Note: the PDK is modified. The flow below ran on IHP SG13G2 with a modified .lib file, in which the cells' delays, pin capacitances and power were randomly rescaled. The results are therefore not those of the original IHP SG13G2. The other PDK files (.lef, .gds, wire RC) are unchanged.

--- src/rtl/dff_rs_monitor_if.sv ---
// Observation bus of one asynchronous set/reset D flip-flop: the stimulus side
// drives the flop pins, the monitor watches them.
interface dff_rs_monitor_if;
    logic mon_d;
    logic mon_set_n;
    logic mon_reset_n;
    logic mon_q;

    modport master (
        output mon_d,
        output mon_set_n,
        output mon_reset_n,
        output mon_q
    );

    modport slave (
        input mon_d,
        input mon_set_n,
        input mon_reset_n,
        input mon_q
    );
endinterface

--- src/rtl/dff_rs_monitor.sv ---
// Passive checker for an async set/reset D flip-flop: predicts q every edge,
// flags mismatches, counts errors and compared samples, keeps a sticky fail.
module dff_rs_monitor #(
    parameter int CNT_W    = 8,
    parameter bit RST_PRIO = 1'b1
) (
    input  logic               clk,
    input  logic               reset_n,
    input  logic               en,
    dff_rs_monitor_if.slave    obs,
    output logic               exp_q,
    output logic               err,
    output logic               fail,
    output logic [CNT_W-1:0]   err_cnt,
    output logic [CNT_W-1:0]   chk_cnt,
    output logic               valid
);

    localparam logic [CNT_W-1:0] CNT_ONE = {{(CNT_W-1){1'b0}}, 1'b1};
    localparam logic [CNT_W-1:0] CNT_MAX = {CNT_W{1'b1}};
    localparam int               N_CNT   = 2;

    // ARM is the classification of the first enabled edge; it lasts only that
    // edge, so the registered state moves straight from IDLE to CHECK.
    typedef enum logic [1:0] {
        IDLE  = 2'd0,
        ARM   = 2'd1,
        CHECK = 2'd2
    } state_t;

    state_t state_reg;
    state_t state_next;
    state_t edge_state;

    logic m_q_reg;
    logic m_q_next;
    logic exp_q_reg;
    logic exp_q_next;
    logic err_reg;
    logic err_next;
    logic fail_reg;
    logic fail_next;

    logic force_act;
    logic force_val;
    logic do_check;
    logic mismatch;

    logic [N_CNT-1:0] cnt_inc;
    logic [CNT_W-1:0] cnt_val [N_CNT];

    // Reference model: async controls override the registered prediction on
    // the same edge, exactly as they act on the real flop immediately.
    always_comb begin
        force_act = 1'b0;
        force_val = 1'b0;
        if (!obs.mon_reset_n && (RST_PRIO || obs.mon_set_n)) begin
            force_act = 1'b1;
            force_val = 1'b0;
        end else if (!obs.mon_set_n) begin
            force_act = 1'b1;
            force_val = 1'b1;
        end
        exp_q_next = force_act ? force_val : m_q_reg;
        m_q_next   = force_act ? force_val : obs.mon_d;
    end

    // FSM next state and classification of the edge being sampled.
    always_comb begin
        edge_state = IDLE;
        state_next = IDLE;
        if (en) begin
            state_next = CHECK;
            if (state_reg == CHECK) begin
                edge_state = CHECK;
            end else begin
                edge_state = ARM;
            end
        end
    end

    // Case equality so an undriven or unknown q is reported as a mismatch.
    always_comb begin
        do_check  = (edge_state == CHECK);
        mismatch  = do_check && (obs.mon_q !== exp_q_next);
        err_next  = mismatch;
        fail_next = fail_reg | mismatch;
    end

    always_ff @(posedge clk) begin
        if (!reset_n) begin
            state_reg <= IDLE;
            m_q_reg   <= 1'b0;
            exp_q_reg <= 1'b0;
            err_reg   <= 1'b0;
            fail_reg  <= 1'b0;
        end else begin
            state_reg <= state_next;
            m_q_reg   <= m_q_next;
            exp_q_reg <= exp_q_next;
            err_reg   <= err_next;
            fail_reg  <= fail_next;
        end
    end

    // Index 0 counts compared samples, index 1 counts mismatches.
    assign cnt_inc = {mismatch, do_check};

    generate
        for (genvar gi = 0; gi < N_CNT; gi++) begin : g_cnt
            logic [CNT_W-1:0] cnt_reg;

            always_ff @(posedge clk) begin
                if (!reset_n) begin
                    cnt_reg <= '0;
                end else if (cnt_inc[gi] && (cnt_reg != CNT_MAX)) begin
                    cnt_reg <= cnt_reg + CNT_ONE;
                end
            end

            assign cnt_val[gi] = cnt_reg;
        end
    endgenerate

    assign exp_q   = exp_q_reg;
    assign err     = err_reg;
    assign fail    = fail_reg;
    assign chk_cnt = cnt_val[0];
    assign err_cnt = cnt_val[1];
    assign valid   = (state_reg == CHECK);

endmodule

--- src/flat_wrapper.sv ---
// flat-port wrapper written by rule: the top's interface ports become plain ports
module dff_rs_monitor_flat 
#(
    parameter int CNT_W    = 8,
    parameter bit RST_PRIO = 1'b1
)
  (clk, reset_n, en, exp_q, err, fail, err_cnt, chk_cnt, valid, obs_mon_d, obs_mon_set_n, obs_mon_reset_n, obs_mon_q);
  dff_rs_monitor_if obs_i ();
  input  logic clk;
  input  logic reset_n;
  input  logic en;
  output logic exp_q;
  output logic err;
  output logic fail;
  output logic [CNT_W-1:0] err_cnt;
  output logic [CNT_W-1:0] chk_cnt;
  output logic valid;
  input wire logic [$bits(obs_i.mon_d)-1:0] obs_mon_d;
  input wire logic [$bits(obs_i.mon_set_n)-1:0] obs_mon_set_n;
  input wire logic [$bits(obs_i.mon_reset_n)-1:0] obs_mon_reset_n;
  input wire logic [$bits(obs_i.mon_q)-1:0] obs_mon_q;
  assign obs_i.mon_d = obs_mon_d;
  assign obs_i.mon_set_n = obs_mon_set_n;
  assign obs_i.mon_reset_n = obs_mon_reset_n;
  assign obs_i.mon_q = obs_mon_q;
  dff_rs_monitor #(.CNT_W(CNT_W), .RST_PRIO(RST_PRIO)) u_core (.clk(clk), .reset_n(reset_n), .en(en), .obs(obs_i), .exp_q(exp_q), .err(err), .fail(fail), .err_cnt(err_cnt), .chk_cnt(chk_cnt), .valid(valid));
endmodule
--- config.mk ---
export PLATFORM = ihp-sg13g2
export DESIGN_NAME = dff_rs_monitor_flat
export DESIGN_NICKNAME = d
export VERILOG_FILES = /design/src/rtl/dff_rs_monitor_if.sv /design/src/rtl/dff_rs_monitor.sv /design/src/flat_wrapper.sv
export SDC_FILE = /design/constraint.sdc
export NUM_CORES = 1
export LEC_CHECK = 0
export ABC_AREA = 1
export BUFFER_PORTS_ARGS = -buffer_cell sg13g2_buf_2
export CAP_MARGIN = 20
export CORE_ASPECT_RATIO = 1.4
export CORE_MARGIN = 25
export CORE_UTILIZATION = 32
export CTS_BUF_LIST = sg13g2_buf_8
export DETAILED_ROUTE_END_ITERATION = 7
export LIB_FILES = /design/modified/sg13g2_stdcell_typ_1p20V_25C.lib
export SYNTH_ARGS = -nofsm -noshare
export SYNTH_HDL_FRONTEND = slang
export SYNTH_SLANG_ARGS = --single-unit
--- constraint.sdc ---
create_clock -name clk -period 0.95 [get_ports clk]
set_clock_uncertainty 0.2 [all_clocks]
set_input_delay 0.095 -clock clk [delete_from_list [all_inputs] [get_ports clk]]
set_output_delay 0.095 -clock clk [all_outputs]
set_load 0.05 [all_outputs]
--- ihp-sg13g2_excerpts/config.mk ---
# Some lines of ihp-sg13g2/config.mk
# A value set with ?= is a default, which the design's own settings replace.
export DONT_USE_CELLS += \
sg13g2_lgcp_1 \
sg13g2_sighold \
sg13g2_slgcp_1 \
sg13g2_dfrbp_2
export IO_PLACER_V ?= Metal2
export IO_PLACER_H ?= Metal3
export MIN_ROUTING_LAYER    ?= Metal2
export MAX_ROUTING_LAYER    ?= Metal5
--- ihp-sg13g2_excerpts/tech.lef ---
# Some lines of ihp-sg13g2/lef/sg13g2_tech.lef
LAYER Metal1
  TYPE ROUTING ;
  DIRECTION HORIZONTAL ;
  PITCH 0.42 ;
  WIDTH 0.16 ;
END Metal1
LAYER Metal2
  TYPE ROUTING ;
  DIRECTION VERTICAL ;
  PITCH 0.48 ;
  WIDTH 0.20 ;
END Metal2
LAYER Metal3
  TYPE ROUTING ;
  DIRECTION HORIZONTAL ;
  PITCH 0.42 ;
  WIDTH 0.20 ;
END Metal3
LAYER Metal4
  TYPE ROUTING ;
  DIRECTION VERTICAL ;
  PITCH 0.48 ;
  WIDTH 0.20 ;
END Metal4
LAYER Metal5
  TYPE ROUTING ;
  DIRECTION HORIZONTAL ;
  PITCH 0.42 ;
  WIDTH 0.20 ;
END Metal5
# Some lines of ihp-sg13g2/lef/sg13g2_stdcell.lef
SITE CoreSite
  CLASS CORE ;
  SIZE 0.48 BY 3.78 ;
END CoreSite
--- ihp-sg13g2_excerpts/setRC.tcl ---
# Some lines of ihp-sg13g2/setRC.tcl
# Resistance in kohm and capacitance in pF, per um of wire. Final timing uses extracted values instead.
set_layer_rc -layer Metal2 -resistance 2.53519E-03 -capacitance 1.69121E-04
set_layer_rc -layer Metal3 -resistance 1.54329E-03 -capacitance 1.82832E-04
set_layer_rc -layer Metal4 -resistance 6.31424E-04 -capacitance 1.66454E-04
set_layer_rc -layer Metal5 -resistance 6.84051E-04 -capacitance 8.57431E-05
set_wire_rc -signal -resistance 2.07259E-03 -capacitance 1.73072E-04
set_wire_rc -clock -resistance 2.48603E-03 -capacitance 1.44812E-04
--- ihp-sg13g2_excerpts/modified/cells.lib ---
/* Modified .lib (not the original IHP SG13G2 values) */
/* Excerpt of the modified library that the flow read. Cells: for some kinds of gate, the type with
   the most total area after synthesis (run 1). It also covers part of the worst setup path after
   synthesis (run 1). Some of that path's arcs have their delay table, with only the index points
   near the path's slews and loads. Further tables are examples, with their first few index points
   only. Other cells, attributes and tables are omitted. */
/* /design/modified/sg13g2_stdcell_typ_1p20V_25C.lib (modified) */
library (sg13g2_stdcell_typ_1p20V_25C) {
  delay_model : table_lookup;
  capacitive_load_unit (1,pf);
  leakage_power_unit : "1pW";
  time_unit : "1ns";
  voltage_unit : "1V";
  nom_voltage : 1.2;
  power_lut_template (POWER_7x7ds1) {
    variable_1 : input_transition_time;
    variable_2 : total_output_net_capacitance;
  }
  lu_table_template (TIMING_DELAY_7x7ds1) {
    variable_1 : input_net_transition;
    variable_2 : total_output_net_capacitance;
  }
  power_lut_template (passive_POWER_7x1ds1) {
    variable_1 : input_transition_time;
  }
  cell (sg13g2_a21oi_1) {
    area : 9.072;
    cell_leakage_power : 109.898;
    pin (Y) {
      direction : "output";
      function : "!((A1*A2)+B1)";
      timing () {
        related_pin : "A1";
        timing_sense : negative_unate;
        timing_type : combinational;
        cell_rise (TIMING_DELAY_7x7ds1) {
          index_1 ("0.0186, 0.0966");
          index_2 ("0.001, 0.0234");
          values ( \
            "0.0398737, 0.151898", \
            "0.0617506, 0.179488" \
          );
        }
      }
    }
    pin (A1) {
      direction : "input";
      capacitance : 0.00274267;
      rise_capacitance : 0.00271719;
      fall_capacitance : 0.00276815;
    }
    pin (A2) {
      direction : "input";
      capacitance : 0.00277504;
      rise_capacitance : 0.0028172;
      fall_capacitance : 0.00273288;
    }
    pin (B1) {
      direction : "input";
      capacitance : 0.00261924;
      rise_capacitance : 0.00268341;
      fall_capacitance : 0.00255509;
    }
  }
  cell (sg13g2_buf_2) {
    area : 9.072;
    cell_leakage_power : 281.395;
    pin (X) {
      direction : "output";
      function : "A";
      timing () {
        related_pin : "A";
        timing_sense : positive_unate;
        timing_type : combinational;
        cell_rise (TIMING_DELAY_7x7ds1) {
          index_1 ("0.0186, 0.0966");
          index_2 ("0.001, 0.0468");
          values ( \
            "0.0470974, 0.10601", \
            "0.0785471, 0.138367" \
          );
        }
      }
    }
    pin (A) {
      direction : "input";
      capacitance : 0.00301215;
      rise_capacitance : 0.00306245;
      fall_capacitance : 0.00296185;
    }
  }
  cell (sg13g2_dfrbpq_1) {
    area : 48.9888;
    cell_leakage_power : 551.357;
    pin (Q) {
      direction : "output";
      function : "IQ";
      timing () {
        related_pin : "CLK";
        timing_sense : non_unate;
        timing_type : rising_edge;
        cell_rise (TIMING_DELAY_7x7ds1) {
          index_1 ("0.0186, 0.0966, 0.174");
          index_2 ("0.039, 0.0648, 0.108");
          values ( \
            "0.272818, 0.346844, 0.469973", \
            "0.312228, 0.385885, 0.509095", \
            "0.338531, 0.412177, 0.535349" \
          );
        }
      }
    }
    pin (CLK) {
      direction : "input";
      capacitance : 0.0026312;
      rise_capacitance : 0.00282088;
      fall_capacitance : 0.00240989;
      internal_power () {
        rise_power (passive_POWER_7x1ds1) {
          index_1 ("0.0186, 0.0966");
          values ( \
            "0.0130352, 0.0125794" \
          );
        }
      }
    }
    pin (D) {
      direction : "input";
      capacitance : 0.00134864;
      rise_capacitance : 0.00133905;
      fall_capacitance : 0.00135823;
    }
    pin (RESET_B) {
      direction : "input";
      capacitance : 0.00483233;
      rise_capacitance : 0.00484176;
      fall_capacitance : 0.00482446;
    }
    ff (IQ,IQN) {
      clear : "RESET_B'";
      clocked_on : "CLK";
      next_state : "D";
    }
  }
  cell (sg13g2_inv_1) {
    area : 5.4432;
    cell_leakage_power : 119.076;
    pin (Y) {
      direction : "output";
      function : "!(A)";
      timing () {
        related_pin : "A";
        timing_sense : negative_unate;
        timing_type : combinational;
        cell_fall (TIMING_DELAY_7x7ds1) {
          index_1 ("0.0966, 0.174, 0.3294, 0.6408");
          index_2 ("0.001, 0.0234");
          values ( \
            "0.0428589, 0.127278", \
            "0.0544393, 0.164047", \
            "0.0690855, 0.219067", \
            "0.0891716, 0.300339" \
          );
        }
      }
    }
    pin (A) {
      direction : "input";
      capacitance : 0.0030395;
      rise_capacitance : 0.00309435;
      fall_capacitance : 0.00298465;
    }
  }
  cell (sg13g2_nand2_1) {
    area : 7.2576;
    cell_leakage_power : 146.242;
    pin (Y) {
      direction : "output";
      function : "!(A*B)";
      internal_power () {
        related_pin : "B";
        rise_power (POWER_7x7ds1) {
          index_1 ("0.0186, 0.0966, 0.174");
          index_2 ("0.001, 0.0234");
          values ( \
            "0.00272377, 0.00292979", \
            "0.00251076, 0.00273971", \
            "0.00267321, 0.0026536" \
          );
        }
      }
    }
    pin (A) {
      direction : "input";
      capacitance : 0.00251076;
      rise_capacitance : 0.00254705;
      fall_capacitance : 0.00247447;
    }
    pin (B) {
      direction : "input";
      capacitance : 0.00259096;
      rise_capacitance : 0.00269355;
      fall_capacitance : 0.00248837;
    }
  }
  cell (sg13g2_nand3_1) {
    area : 9.072;
    pin (Y) {
      direction : "output";
      function : "!(A*B*C)";
      timing () {
        related_pin : "A";
        timing_sense : negative_unate;
        timing_type : combinational;
        cell_fall (TIMING_DELAY_7x7ds1) {
          index_1 ("0.0186, 0.0966, 0.174");
          index_2 ("0.001, 0.0234");
          values ( \
            "0.0320686, 0.131577", \
            "0.050677, 0.158469", \
            "0.0625122, 0.1842" \
          );
        }
      }
    }
    pin (A) {
      direction : "input";
      capacitance : 0.0025054;
      rise_capacitance : 0.00253669;
      fall_capacitance : 0.00247411;
    }
    pin (B) {
      direction : "input";
      capacitance : 0.00261826;
      rise_capacitance : 0.00270997;
      fall_capacitance : 0.00252654;
    }
    pin (C) {
      direction : "input";
      capacitance : 0.00259188;
      rise_capacitance : 0.00269722;
      fall_capacitance : 0.00248654;
    }
  }
  cell (sg13g2_nor2_1) {
    area : 7.2576;
    cell_leakage_power : 72.1434;
    pin (Y) {
      direction : "output";
      function : "!(A+B)";
      timing () {
        related_pin : "B";
        timing_sense : negative_unate;
        timing_type : combinational;
        cell_rise (TIMING_DELAY_7x7ds1) {
          index_1 ("0.0186, 0.0966");
          index_2 ("0.001, 0.0234, 0.039");
          values ( \
            "0.022684, 0.107446, 0.165105", \
            "0.0373237, 0.13004, 0.187764" \
          );
        }
      }
      internal_power () {
        related_pin : "B";
        rise_power (POWER_7x7ds1) {
          index_1 ("0.0186, 0.0966, 0.174");
          index_2 ("0.001, 0.0234");
          values ( \
            "0.00203968, 0.00242118", \
            "0.00196351, 0.00218989", \
            "0.00210421, 0.0021697" \
          );
        }
      }
    }
    pin (A) {
      direction : "input";
      capacitance : 0.00301027;
      rise_capacitance : 0.00298206;
      fall_capacitance : 0.00303849;
    }
    pin (B) {
      direction : "input";
      capacitance : 0.00288987;
      rise_capacitance : 0.00296284;
      fall_capacitance : 0.00281689;
    }
  }
  cell (sg13g2_nor3_1) {
    area : 9.072;
    pin (Y) {
      direction : "output";
      function : "!(A+B+C)";
      timing () {
        related_pin : "C";
        timing_sense : negative_unate;
        timing_type : combinational;
        cell_fall (TIMING_DELAY_7x7ds1) {
          index_1 ("0.0186, 0.0966, 0.174");
          index_2 ("0.001, 0.0234");
          values ( \
            "0.015273, 0.0469165", \
            "0.030351, 0.0764435", \
            "0.0382786, 0.0984237" \
          );
        }
      }
    }
    pin (A) {
      direction : "input";
      capacitance : 0.00298087;
      rise_capacitance : 0.00294043;
      fall_capacitance : 0.0030213;
    }
    pin (B) {
      direction : "input";
      capacitance : 0.00299204;
      rise_capacitance : 0.00298252;
      fall_capacitance : 0.00300156;
    }
    pin (C) {
      direction : "input";
      capacitance : 0.00286977;
      rise_capacitance : 0.00294642;
      fall_capacitance : 0.00279313;
    }
  }
  cell (sg13g2_nor3_2) {
    area : 16.3296;
    pin (Y) {
      direction : "output";
      function : "!(A+B+C)";
      timing () {
        related_pin : "A";
        timing_sense : negative_unate;
        timing_type : combinational;
        cell_rise (TIMING_DELAY_7x7ds1) {
          index_1 ("0.0186, 0.0966");
          index_2 ("0.001, 0.0468");
          values ( \
            "0.0446851, 0.175688", \
            "0.0607299, 0.193197" \
          );
        }
      }
      timing () {
        related_pin : "C";
        timing_sense : negative_unate;
        timing_type : combinational;
        cell_rise (TIMING_DELAY_7x7ds1) {
          index_1 ("0.0966, 0.174");
          index_2 ("0.001, 0.0468");
          values ( \
            "0.0444975, 0.181017", \
            "0.0536263, 0.200607" \
          );
        }
      }
    }
    pin (A) {
      direction : "input";
      capacitance : 0.00570209;
      rise_capacitance : 0.00563697;
      fall_capacitance : 0.00576722;
    }
    pin (B) {
      direction : "input";
      capacitance : 0.00569428;
      rise_capacitance : 0.00569265;
      fall_capacitance : 0.00569591;
    }
    pin (C) {
      direction : "input";
      capacitance : 0.00551613;
      rise_capacitance : 0.00568572;
      fall_capacitance : 0.00534653;
    }
  }
  cell (sg13g2_tiehi) {
    area : 7.2576;
    cell_leakage_power : 98.1317;
    pin (L_HI) {
      direction : "output";
      function : "1";
    }
  }
  cell (sg13g2_xor2_1) {
    area : 14.5152;
    cell_leakage_power : 218.084;
    pin (X) {
      direction : "output";
      function : "(A^B)";
      timing () {
        related_pin : "A";
        timing_sense : non_unate;
        timing_type : combinational;
        cell_rise (TIMING_DELAY_7x7ds1) {
          index_1 ("0.0186, 0.0966, 0.174");
          index_2 ("0.001, 0.0234");
          values ( \
            "0.0434574, 0.141094", \
            "0.0646313, 0.165588", \
            "0.077589, 0.186206" \
          );
        }
      }
    }
    pin (A) {
      direction : "input";
      capacitance : 0.00586018;
      rise_capacitance : 0.00592992;
      fall_capacitance : 0.00579042;
    }
    pin (B) {
      direction : "input";
      capacitance : 0.00523832;
      rise_capacitance : 0.00532111;
      fall_capacitance : 0.00515554;
    }
  }
}
(results with the modified .lib)
; ---- The excerpt's cells in the synthesized netlist (run 1)
[synth_cell_usage]
columns = cell, n, total_area_um2
row1 = dfrbpq_1, 21, 1028.8
row2 = nor2_1, 25, 181.4
row3 = nand2_1, 14, 101.6
row4 = nor3_2, 6, 98.0
row5 = nand3_1, 10, 90.7
row6 = nor3_1, 9, 81.6
row7 = inv_1, 14, 76.2
row8 = a21oi_1, 7, 63.5
row9 = xor2_1, 1, 14.5
row10 = buf_2, 1, 9.1
row11 = tiehi, 1, 7.3
row12 = other types (9), 23, 235.9
row13 = total, 132, 1988.6

; ---- Slew, load and delay along the worst setup path after synthesis (run 1)
; No wires, ideal clock.
[synth_path_start]
path_type = register -> register
launch_clk_at_ns = 0.0000
[synth_path_arcs]
columns = cell, arc, edges, in_slew_ns, fanout, load_cap_pF, cell_delay_ns, out_arrival_ns
row1 = dfrbpq_1, CLK -> Q, rise -> rise, 0.0000, 3, 0.0558, 0.3117, 0.3117
row2 = inv_1, A -> Y, rise -> fall, 0.2399, 2, 0.0080, 0.1001, 0.4118
row3 = nor3_2, A -> Y, fall -> rise, 0.0739, 3, 0.0083, 0.0772, 0.4890
row4 = nand3_1, A -> Y, rise -> fall, 0.0598, 3, 0.0112, 0.0890, 0.5779
row5 = nor3_2, C -> Y, fall -> rise, 0.1015, 7, 0.0206, 0.1039, 0.6818
row6 = nor2_1, B -> Y, rise -> fall, 0.1094, 2, 0.0056, 0.0395, 0.7213
row7 = nor2_1, B -> Y, fall -> rise, 0.0268, 1, 0.0030, 0.0316, 0.7530
row8 = nor3_1, C -> Y, rise -> fall, 0.0428, 1, 0.0014, 0.0205, 0.7735
[synth_capture]
arrival_time_ns = 0.7735
t_required_ns = 0.6252
path_slack_ns = -0.1484

(results with the modified .lib)
==> run_results.csv, run 1 <==
group,metric,value,unit
synthesis,yosys-top-cells-area,"dfrbpq_1 (52%), nor2_1 (9.1%), nand2_1 (5.1%), nor3_2 (4.9%), nand3_1 (4.6%)",
sta,max_slew.worst_pin.slew,0.136,ns
placement,gp_congestion,0.495,
worst_setup_path,worst_path_cell_with_the_longest_stage_delay,"dfrbpq_2",
finish,number_of_nets_at_the_end_of_the_flow,228,
finish,area.growth.synth_to_final,49.6,%
clocking,clkSlewWorstSetupHoldPaths,0.02,ns
worst_hold_path,hold_path.startpoint,"en",
worst_setup_path,worstPathRequired,0.75,ns
pwr,power_per_cell_area,766,mW/mm²
worst_setup_path,worst_path_dominant_cell_family,"simple AND/OR/NAND/NOR gates",
worst_setup_path,critical_path.most_common_cell,"nor3_2",
sta,maxSlewHeadroom,94.6,%
die,fp.dieArea,0.0167,mm²
clocking,number_of_buffers_added_by_the_clock_tree_synthesis_step,5,
worst_setup_path,cp_cell_sequence,"inv_2, nor3_2, nand3_1, buf_1, nor3_2, buf_8, nor2_2, nor2_2, nor3_2",
worst_setup_path,arrival,0.82,ns
die,core_area,0.00597,mm²
finish,layout.cells.most_common_list,"buf_2 (28), buf_1 (27), tiehi (21), inv_1 (16), nor2_1 (14)",
pwr,peakVddDrop,4430,µV
detailed_routing,metal2_length,2.46,mm
clocking,clock_latency,0.12,ns
synthesis,synthesis.yosys.warnings,1,
sta,final.min_clock_period,1.01,ns
grt,global_route_wire_length_before_repair,6.49,mm
clocking,cts_root_buffer,"buf_8",
grt,grt_pass1_vias,1083,
worst_setup_path,endpoint_kind,"register",
sta,report.final.setup_viol,7,
sta,hold_viol,1,
synthesis,postSynthRegisterBits,21,
detailed_routing,drt-total-wl,4.06,mm
job,maxCapViolCount,0,
grt,grt_max_degree,9,
die,top_level_ports,27,
finish,ratio_of_cells_with_drive_above_1_in_the_final_layout,36.9,%
sta,fanout_violations,0,
synthesis,mappedNetlistArea,0.00199,mm²
worst_setup_path,crit-reg2reg-capture,"u_core.err_cnt[1]$_SDFFE_PN0P_",
synthesis,synth_top_cell_by_area,"dfrbpq_1",
synthesis,synth-seq-area-share,51.7,%
detailed_routing,dr_total_vias,1049,
detailed_routing,metal3WireLength,1.54,mm
die,floorplan.die.width,117,µm
grt,grt_antenna_before_repair,0,
worst_setup_path,critical_path_peak_fanout,7,
placement,dpl.cell_count,191,
worst_setup_path,largest_stage_delay_on_the_critical_path,0.20,ns
clocking,cts-htree-levels,2,
detailed_routing,final_antenna_net_count,0,
detailed_routing,number_of_search_and_repair_iterations_in_the_first_detailed_routing_pass,4,
finish,layout.cells.most_common,"buf_2",
detailed_routing,dr.first_iter.drc_count,55,
die,placementRows,24,
grt,grt_overflow,0,
worst_setup_path,setup.worst_path.start_class,"register",
detailed_routing,route.detailed.vias_per_inst,4.73,
worst_setup_path,worst-path-buf-inv,3,
sta,post-route-period-util,107,%
synthesis,synthesis.instances,132,
die,tapCellCount,0,
run_status,run_status,"finished with violations",
worst_setup_path,worstRegToRegCells,9,
pwr,total_leakage_power,320,nW
clocking,ctsLongestPathBuffers,2,
clocking,cts_tree,"built",
pwr,power.total,2.28,mW
finish,final_standard_cell_utilization_of_the_core,49.9,%
sta,setup_ws,-0.0620,ns
synthesis,synth_area_per_cell,15.1,µm²
worst_hold_path,whs_endpoint,"u_core.chk_cnt[6]$_SDFFE_PN0P_",
worst_setup_path,worst-setup-path-type,"reg2reg",
sta,rsz0062_at_grt,"true",
die,initial_cell_density_of_the_core,33.3,%
sta,timing_max_transition_violations_final,0,
detailed_routing,route.metal4.wl,55,µm
synthesis,count_of_unique_library_cells_instantiated_by_yosys,20,
worst_setup_path,regToRegSetupSlack,-0.06,ns
placement,buffer_ports.inserted,26,
worst_setup_path,regToRegStartpoint,"u_core.err_cnt[2]$_SDFFE_PN0P_",
clocking,tritoncts_sink_count,21,
run_status,failing_checks,"hold timing, setup timing",
detailed_routing,route.detailed.drc,0,
worst_hold_path,whs_path_depth,5,
finish,num_antenna_cells,0,
worst_hold_path,timing.hold.worst.class,"in2reg",
finish,instances_no_fill,222,
die,die_height,143,µm
sta,achievable-frequency,0.988,GHz
grt,grt_util_all_layers,3.56,%
detailed_routing,routedWlPerCell,18.3,µm
placement,dp.final_hpwl,3.08,mm
synthesis,yosys.area.top_type_share,51.7,%
sta,hold_slack,-0.0166,ns
==> worst max-delay path by stage <==
stage               slack, ns                      startpoint  cells after the start                             end
floorplan               -0.05  u_core.chk_cnt[1]$_SDFFE_PN0P_                      8  u_core.chk_cnt[3]$_SDFFE_PN0P_
global placement        -0.03  u_core.chk_cnt[1]$_SDFFE_PN0P_                      8  u_core.chk_cnt[0]$_SDFFE_PN0P_
detailed placement      -0.03  u_core.chk_cnt[1]$_SDFFE_PN0P_                      9  u_core.chk_cnt[1]$_SDFFE_PN0P_
CTS                     -0.01  u_core.err_cnt[2]$_SDFFE_PN0P_                      7  u_core.err_cnt[7]$_SDFFE_PN0P_
global route            -0.09  u_core.err_cnt[2]$_SDFFE_PN0P_                      9  u_core.err_cnt[5]$_SDFFE_PN0P_
finish                  -0.06  u_core.err_cnt[2]$_SDFFE_PN0P_                      9  u_core.err_cnt[1]$_SDFFE_PN0P_
==> power breakdown <==
| group | internal, mW | switching, mW |
|---|---|---|
| sequential | 1.44 | 0.00430 |
| combinational | 0.0589 | 0.0733 |
| clock | 0.458 | 0.243 |
| total | 1.96 | 0.320 |
==> tightest hold or removal path: stages <==
cell	delay, ns
buf_2	0.05
nand2_2	0.04
nor2_2	0.02
nor2_1	0.03
nor3_1	0.02
==> metal layers <==
layer	part of all wire (%)	track usage (%)	vias to the layer above
Metal1	-	-	600
Metal2	61	10.0	437
Metal5	0	0	-
Metal3	38	4.93	12
Metal4	1.4	0	0
==> cell type report <==
class | count | area [µm²]
Fill cell | 379 | 2990
Sequential cell | 21 | 1050
Clock inverter | 3 | 16.3
Clock buffer | 5 | 118
Inverter | 15 | 85.3
Multi-Input combinational cell | 93 | 945
Tie cell | 21 | 152
Timing Repair Buffer | 64 | 610
==> Yosys cell counts <==
cell	instances
xor2_1	1
a21o_1	1
nor2_1	25
nand3_1	10
buf_1	1
nand2_1	14
nor3_1	9
inv_1	14
nand2_2	4
buf_2	1
nor2b_1	8
nor3_2	6
tiehi	1
nand2b_1	2
nand4_1	1
a21oi_1	7
nand3b_1	2
dfrbpq_1	21
nor2b_2	3
inv_2	1
==> what timing repair did <==
item / in CTS / in global routing
setup buffers: 5 / 12
hold buffers: 6 / 0
gates resized for setup: 0 / 22
endpoints found under the hold margin: 8 / 0
setup endpoints to repair: 11 / 17
cloned: 0 / 0
pin swaps: 1 / 11
==> cell families (layout without fill, tap and decap cells) <==
logic type | count (synthesis) | count (layout) | share of synthesized area, %
simple gates | 84 | 84 | 38.3
flops | 21 | 21 | 51.7
buf+inv | 17 | 87 | 5.02
compound gates | 8 | 8 | 3.83
other cells | 1 | 21 | 0.365
xor+xnor | 1 | 1 | 0.730
==> stage by stage <==
stage | hold WS, ns | TNS (ns) | worst slack (ns) | cell area, µm²
floorplan | -0.0361 | -0.478 | -0.0457 | 2160
global placement | 0.0209 | -0.139 | -0.0281 | 2490
detailed placement | 0.0234 | -0.137 | -0.0297 | 2490
CTS | 0.0136 | -0.0175 | -0.0138 | 2770
global route | 0.00134 | -1.07 | -0.0944 | 2980
finish | -0.0166 | -0.360 | -0.0620 | 2980
(Power assumes the default switching activity.)
==> run 2: changes to the inputs <==
--- a/config.mk
+++ b/config.mk
@@ -14,6 +14,7 @@
 export CTS_BUF_LIST = sg13g2_buf_8
 export DETAILED_ROUTE_END_ITERATION = 7
 export LIB_FILES = /design/modified/sg13g2_stdcell_typ_1p20V_25C.lib
+export SKIP_LAST_GASP = 1
 export SYNTH_ARGS = -nofsm -noshare
 export SYNTH_HDL_FRONTEND = slang
 export SYNTH_SLANG_ARGS = --single-unit
(results with the modified .lib)
==> run 2 against run 1 <==
  * The flow still finishes with violations (hold timing, setup timing)
  * Critical endpoint unchanged
  * Sequential power barely moved
  * Global-route usage did not move
  * Utilization fell by 0.12 points
==> run_results.csv, run 2 (synthesis gave the netlist of run 1 again) <==
group,metric,value,unit
worst_hold_path,hold_path.startpoint,"en",
finish,layout.cells.most_common_list,"buf_2 (28), buf_1 (27), tiehi (21), inv_1 (16), nor2_1 (16)",
sta,maxSlewHeadroom,94.6,%
pwr,internal_power,1.96,mW
pwr,peakVddDrop,7690,µV
grt,global_route_wire_length_before_repair,6.49,mm
placement,dpl_worst_slack,-0.0297,ns
sta,post-route-period-util,107,%
clocking,clock_latency,0.12,ns
clocking,cts-htree-levels,2,
worst_setup_path,worst-path-buf-inv,3,
finish,instances_no_fill,222,
worst_hold_path,timing.hold.worst.class,"in2reg",
die,core_area,0.00597,mm²
worst_setup_path,largest_stage_delay_on_the_critical_path,0.20,ns
clocking,cts_root_buffer,"buf_8",
placement,dpl_cell_area,0.00249,mm²
worst_hold_path,whs_path_depth,5,
die,tapCellCount,0,
worst_setup_path,critPathLaunch,"u_core.err_cnt[2]$_SDFFE_PN0P_",
die,die_height,143,µm
worst_hold_path,whs_endpoint,"u_core.chk_cnt[6]$_SDFFE_PN0P_",
finish,area.growth.synth_to_final,49.3,%
pwr,power.combinational.fraction,5.8,%
finish,layout.cells.most_common,"buf_2",
job,maxCapViolCount,0,
clocking,clkSlewWorstSetupHoldPaths,0.02,ns
sta,timing_max_transition_violations_final,0,
pwr,total_leakage_power,322,nW
sta,achievable-frequency,0.988,GHz
worst_setup_path,cp_cell_sequence,"inv_2, nor3_2, nand3_1, buf_1, nor3_2, buf_8, nor2_2, nor2_2, nor3_2",
die,initial_cell_density_of_the_core,33.3,%
die,placementRows,24,
worst_setup_path,worst_path_dominant_cell_family,"simple AND/OR/NAND/NOR gates",
worst_setup_path,arrival,0.82,ns
grt,grt_antenna_before_repair,0,
sta,final.min_clock_period,1.01,ns
placement,buffer_ports.inserted,26,
pwr,power_per_cell_area,767,mW/mm²
detailed_routing,dr.first_iter.drc_count,59,
clocking,ctsLongestPathBuffers,2,
worst_setup_path,path_depth,9,
worst_setup_path,endpoint_kind,"register",
detailed_routing,final_antenna_net_count,0,
worst_setup_path,critical_path.most_common_cell,"nor3_2",
detailed_routing,dr_total_vias,1049,
worst_setup_path,setup.worst_path.start_class,"register",
placement,gp_congestion,0.495,
placement,dpl.cell_count,191,
die,fp.dieArea,0.0167,mm²
worst_setup_path,worstRegToRegCells,9,
finish,num_antenna_cells,0,
detailed_routing,route.detailed.vias_per_inst,4.73,
detailed_routing,route.detailed.drc,0,
finish,ratio_of_cells_with_drive_above_1_in_the_final_layout,36.0,%
worst_setup_path,worst-setup-path-type,"reg2reg",
worst_setup_path,worst_path_cell_with_the_longest_stage_delay,"dfrbpq_2",
clocking,number_of_buffers_added_by_the_clock_tree_synthesis_step,5,
finish,final_standard_cell_utilization_of_the_core,49.8,%
grt,grt_overflow,0,
worst_setup_path,regToRegSetupSlack,-0.06,ns
grt,grt_pass1_vias,1083,
finish,number_of_nets_at_the_end_of_the_flow,228,
pwr,p_sw_share,14.1,%
die,floorplan.die.width,117,µm
sta,max_slew.worst_pin.slew,0.136,ns
sta,rsz0062_at_grt,"true",
detailed_routing,number_of_search_and_repair_iterations_in_the_first_detailed_routing_pass,4,
finish,postLayoutCellArea,0.00297,mm²
sta,report.final.setup_viol,7,
clocking,cts_tree,"built",
worst_setup_path,worstPathRequired,0.75,ns
worst_setup_path,critical_path_peak_fanout,7,
grt,grt_util_all_layers,3.56,%
sta,hold_viol,1,
finish,n_fill_cell,379,
worst_setup_path,crit-reg2reg-capture,"u_core.err_cnt[1]$_SDFFE_PN0P_",
sta,hold_slack,-0.0160,ns
die,top_level_ports,27,
sta,fanout_violations,0,
run_status,failing_checks,"hold timing, setup timing",
sta,setup_ws,-0.0620,ns
grt,grt_max_degree,9,
worst_setup_path,regToRegStartpoint,"u_core.err_cnt[2]$_SDFFE_PN0P_",
run_status,run_status,"finished with violations",
pwr,switching_power,320,µW
clocking,tritoncts_sink_count,21,
placement,dp.final_hpwl,3.08,mm
detailed_routing,drt-total-wl,4.05,mm
pwr,seq_pwr_share,63.4,%
detailed_routing,routedWlPerCell,18.3,µm
pwr,clockPowerShare,30.8,%
-- run 2: what timing repair did --
action,in CTS,in global routing
hold buffers,6,0
resized for setup,0,20
pin swaps,1,11
endpoints found under the hold margin,8,0
setup buffers,5,12
endpoints found under the setup margin,11,17
cloned,0,0
-- run 2: layout make-up --
type                       count  area, µm²  share of cell area [%]
clock buffer                   5        118                    3.97
clock inverter                 3       16.3                   0.550
inverter                      15       85.3                    2.87
multi-input combinational     93        938                    31.6
sequential                    21       1050                    35.3
tie                           21        152                    5.13
timing repair buffer          64        610                    20.5
-- run 2: per-layer routing --
metal   track usage [%]  up-vias  wire length (µm)
Metal1                -      600                 -
Metal2             10.0      437              2450
Metal3             4.93       12              1540
Metal4                0        0                63
Metal5                0        -                 0
-- run 2: worst min-delay path, cell delays in order --
cell     delay (ns)
buf_2          0.05
nand2_2        0.04
nor2_2         0.02
nor2_1         0.03
nor3_1         0.02
-- run 2: power by group through the flow --
stage | sequential [mW] | clock, mW | combinational (mW)
after floorplan | 1.48 | 0 | 0.0463
after global placement | 1.46 | 0 | 0.105
after detailed placement | 1.46 | 0 | 0.107
after CTS | 1.44 | 0.720 | 0.124
after global routing | 1.44 | 0.760 | 0.145
final | 1.44 | 0.701 | 0.132
-- run 2: worst max-delay path by stage --
| stage | to |
|---|---|
| after floorplan | u_core.chk_cnt[3]$_SDFFE_PN0P_ |
| after global placement | u_core.chk_cnt[0]$_SDFFE_PN0P_ |
| final | u_core.err_cnt[1]$_SDFFE_PN0P_ |
| after detailed placement | u_core.chk_cnt[1]$_SDFFE_PN0P_ |
| after CTS | u_core.err_cnt[7]$_SDFFE_PN0P_ |
| after global routing | u_core.err_cnt[5]$_SDFFE_PN0P_ |
-- run 2: stage by stage --
stage	setup TNS (ns)	total power [mW]
2_1_floorplan	-0.478	1.52
3_3_place_gp	-0.139	1.56
3_5_place_dp	-0.137	1.56
4_1_cts	-0.0175	2.29
5_1_grt	-1.08	2.35
6_report	-0.360	2.28
==> run 3: changes to the inputs <==
--- a/config.mk
+++ b/config.mk
@@ -8,12 +8,12 @@
 export ABC_AREA = 1
 export BUFFER_PORTS_ARGS = -buffer_cell sg13g2_buf_2
 export CAP_MARGIN = 20
-export CORE_ASPECT_RATIO = 1.4
 export CORE_MARGIN = 25
-export CORE_UTILIZATION = 32
+export CORE_UTILIZATION = 50
 export CTS_BUF_LIST = sg13g2_buf_8
 export DETAILED_ROUTE_END_ITERATION = 7
 export LIB_FILES = /design/modified/sg13g2_stdcell_typ_1p20V_25C.lib
+export PLACE_DENSITY = 0.79
 export SKIP_LAST_GASP = 1
 export SYNTH_ARGS = -nofsm -noshare
 export SYNTH_HDL_FRONTEND = slang
(results with the modified .lib)
==> run 3 against run 2 <==
  * The run ends with setup timing unresolved
  * Register-to-register slack improved by 0.03 ns
  * Design area is 2.9% lower
  * Critical path depth down 2
  * Die area is 23% lower
  * Clock-buffer cell count stayed put
  * Global-route usage grew 1.1 points
  * Critical endpoint is now u_core.err_cnt[2]$_SDFFE_PN0P_
==> run_results.csv, run 3 (synthesis gave the netlist of run 1 again) <==
group,metric,value,unit
grt,grt_max_degree,9,
detailed_routing,dr.first_iter.drc_count,41,
sta,hold_viol,0,
worst_setup_path,regToRegStartpoint,"u_core.err_cnt[3]$_SDFFE_PN0P_",
sta,achievable-frequency,1.02,GHz
die,placementRows,16,
worst_setup_path,worstPathRequired,0.75,ns
finish,layout.cells.most_common_list,"buf_2 (28), tiehi (21), buf_1 (17), inv_1 (15), nor2_1 (15)",
die,initial_cell_density_of_the_core,52.7,%
die,die_height,113,µm
worst_setup_path,regToRegSetupSlack,-0.03,ns
detailed_routing,final_antenna_net_count,0,
die,tapCellCount,0,
clocking,cts-htree-levels,2,
die,floorplan.die.width,113,µm
finish,area.growth.synth_to_final,44.9,%
grt,grt_pass1_vias,1069,
detailed_routing,number_of_search_and_repair_iterations_in_the_first_detailed_routing_pass,4,
sta,max_slew.worst_pin.slew,0.151,ns
finish,ratio_of_cells_with_drive_above_1_in_the_final_layout,39.3,%
worst_setup_path,crit-reg2reg-capture,"u_core.err_cnt[2]$_SDFFE_PN0P_",
worst_setup_path,endpoint_kind,"register",
worst_hold_path,timing.hold.worst.class,"in2reg",
sta,maxSlewHeadroom,94.0,%
pwr,peakVddDrop,8430,µV
sta,timing_max_transition_violations_final,0,
sta,post-route-period-util,103,%
pwr,total_leakage_power,108,nW
run_status,run_status,"finished with violations",
clocking,tritoncts_sink_count,21,
sta,rsz0062_at_grt,"true",
placement,buffer_ports.inserted,26,
grt,global_route_wire_length_before_repair,6.49,mm
job,maxCapViolCount,0,
die,fp.dieArea,0.0128,mm²
worst_setup_path,arrival,0.78,ns
sta,report.final.setup_viol,10,
placement,dpl_worst_slack,-0.0443,ns
detailed_routing,route.detailed.drc,0,
run_status,failing_checks,"setup timing",
grt,grt_util_all_layers,4.66,%
sta,setup_ws,-0.0329,ns
worst_setup_path,critPathLaunch,"u_core.err_cnt[3]$_SDFFE_PN0P_",
finish,num_antenna_cells,0,
detailed_routing,dr_total_vias,1069,
clocking,cts_root_buffer,"buf_8",
grt,grt_overflow,0,
worst_setup_path,critical_path_peak_fanout,4,
worst_hold_path,hold_path.startpoint,"en",
worst_setup_path,worst-setup-path-type,"reg2reg",
worst_hold_path,whs_endpoint,"u_core.chk_cnt[6]$_SDFFE_PN0P_",
clocking,clkSlewWorstSetupHoldPaths,0.02,ns
worst_hold_path,whs_path_depth,5,
pwr,power_per_cell_area,787,mW/mm²
die,top_level_ports,27,
detailed_routing,drt-total-wl,4.16,mm
placement,gp_congestion,0.525,
finish,instances_no_fill,211,
placement,dpl.cell_count,186,
detailed_routing,route.detailed.vias_per_inst,5.07,
worst_setup_path,worstRegToRegCells,7,
clocking,ctsLongestPathBuffers,2,
clocking,cts_tree,"built",
worst_setup_path,setup.worst_path.start_class,"register",
finish,layout.cells.most_common,"buf_2",
sta,final.min_clock_period,0.983,ns
finish,number_of_nets_at_the_end_of_the_flow,217,
grt,grt_antenna_before_repair,0,
clocking,clock_latency,0.12,ns
die,core_area,0.00377,mm²
clocking,number_of_buffers_added_by_the_clock_tree_synthesis_step,5,
placement,dp.final_hpwl,3.06,mm
detailed_routing,routedWlPerCell,19.7,µm
sta,fanout_violations,0,
## run 3: cell count changes in the layout (fill, tap and decap cells not counted)
| cell | before | now |
|---|---|---|
| nor2b_2 | 3 | 4 |
| dlygate4sd3_1 | 6 | 3 |
| nor2_1 | 16 | 15 |
| inv_2 | 2 | 3 |
| buf_1 | 27 | 17 |
| nand2_2 | 7 | 6 |
| dlygate4sd2_1 | 0 | 1 |
| buf_4 | 1 | 2 |
| nand2_1 | 11 | 12 |
| nor2_2 | 9 | 10 |
| nor2b_1 | 8 | 7 |
| inv_1 | 16 | 15 |
## run 3: critical path: stages (launching register included)
cell	delay, ns
dfrbpq_2	0.19
inv_2	0.04
buf_2	0.07
nor3_2	0.07
nand4_1	0.14
nand3_1	0.07
nand2_2	0.04
nor2_2	0.04
## run 3: layer usage
| layer | global-route usage, % | vias to the layer above | wire length (µm) | share of wire [%] |
|---|---|---|---|---|
| Metal1 | - | 576 | - | - |
| Metal2 | 12.2 | 463 | 2290 | 55 |
| Metal3 | 7.02 | 30 | 1730 | 42 |
| Metal4 | 0.0755 | 0 | 137 | 3.3 |
| Metal5 | 0 | - | 0 | 0 |
## run 3: how the worst max path moves through the flow
stage | endpoint | depth (start not counted) | slack (ns)
after floorplan | u_core.chk_cnt[3]$_SDFFE_PN0P_ | 8 | -0.05
after global placement | u_core.chk_cnt[4]$_SDFFE_PN0P_ | 9 | -0.02
after CTS | u_core.err_cnt[7]$_SDFFE_PN0P_ | 7 | -0.01
final | u_core.err_cnt[2]$_SDFFE_PN0P_ | 7 | -0.03
after detailed placement | u_core.chk_cnt[2]$_SDFFE_PN0P_ | 9 | -0.04
after global routing | u_core.chk_cnt[1]$_SDFFE_PN0P_ | 9 | -0.10
## run 3: area by class of cell
cell class	instances	area, µm²
flip-flops and latches	21	1050
inverters	15	87.1
repair buffers	53	517
tie cells	21	152
clock buffers	5	118
multi-input cells	93	942
fillers	174	893
clock inverters	3	16.3
## run 3: what timing repair did
action | in CTS | in global routing
endpoints found under the setup margin | 12 | 18
hold buffers | 4 | 0
hold endpoints to repair | 8 | 0
gates resized for setup | 0 | 24
setup buffers | 7 | 6
pin swaps | 4 | 16
## run 3: metrics by stage
step / power (mW) / cell area [µm²] / util [%] / hold slack (ns) / TNS [ns]
after floorplan: 1.52 / 2160 / - / -0.0361 / -0.478
after global placement: 1.56 / 2450 / 65.0 / 0.0206 / -0.111
after detailed placement: 1.56 / 2450 / 65.0 / 0.0216 / -0.244
after CTS: 2.27 / 2720 / 72.1 / 0.00371 / -0.0240
after global routing: 2.34 / 2880 / 76.3 / 0.0284 / -1.01
final: 2.27 / 2880 / 76.3 / 0.00981 / -0.178
## run 3: power breakdown
part	switching [mW]	total (mW)	internal (mW)
Sequential	0.00486	1.45	1.44
Clock	0.235	0.692	0.458
Combinational	0.0751	0.131	0.0554
Total	0.314	2.27	1.95
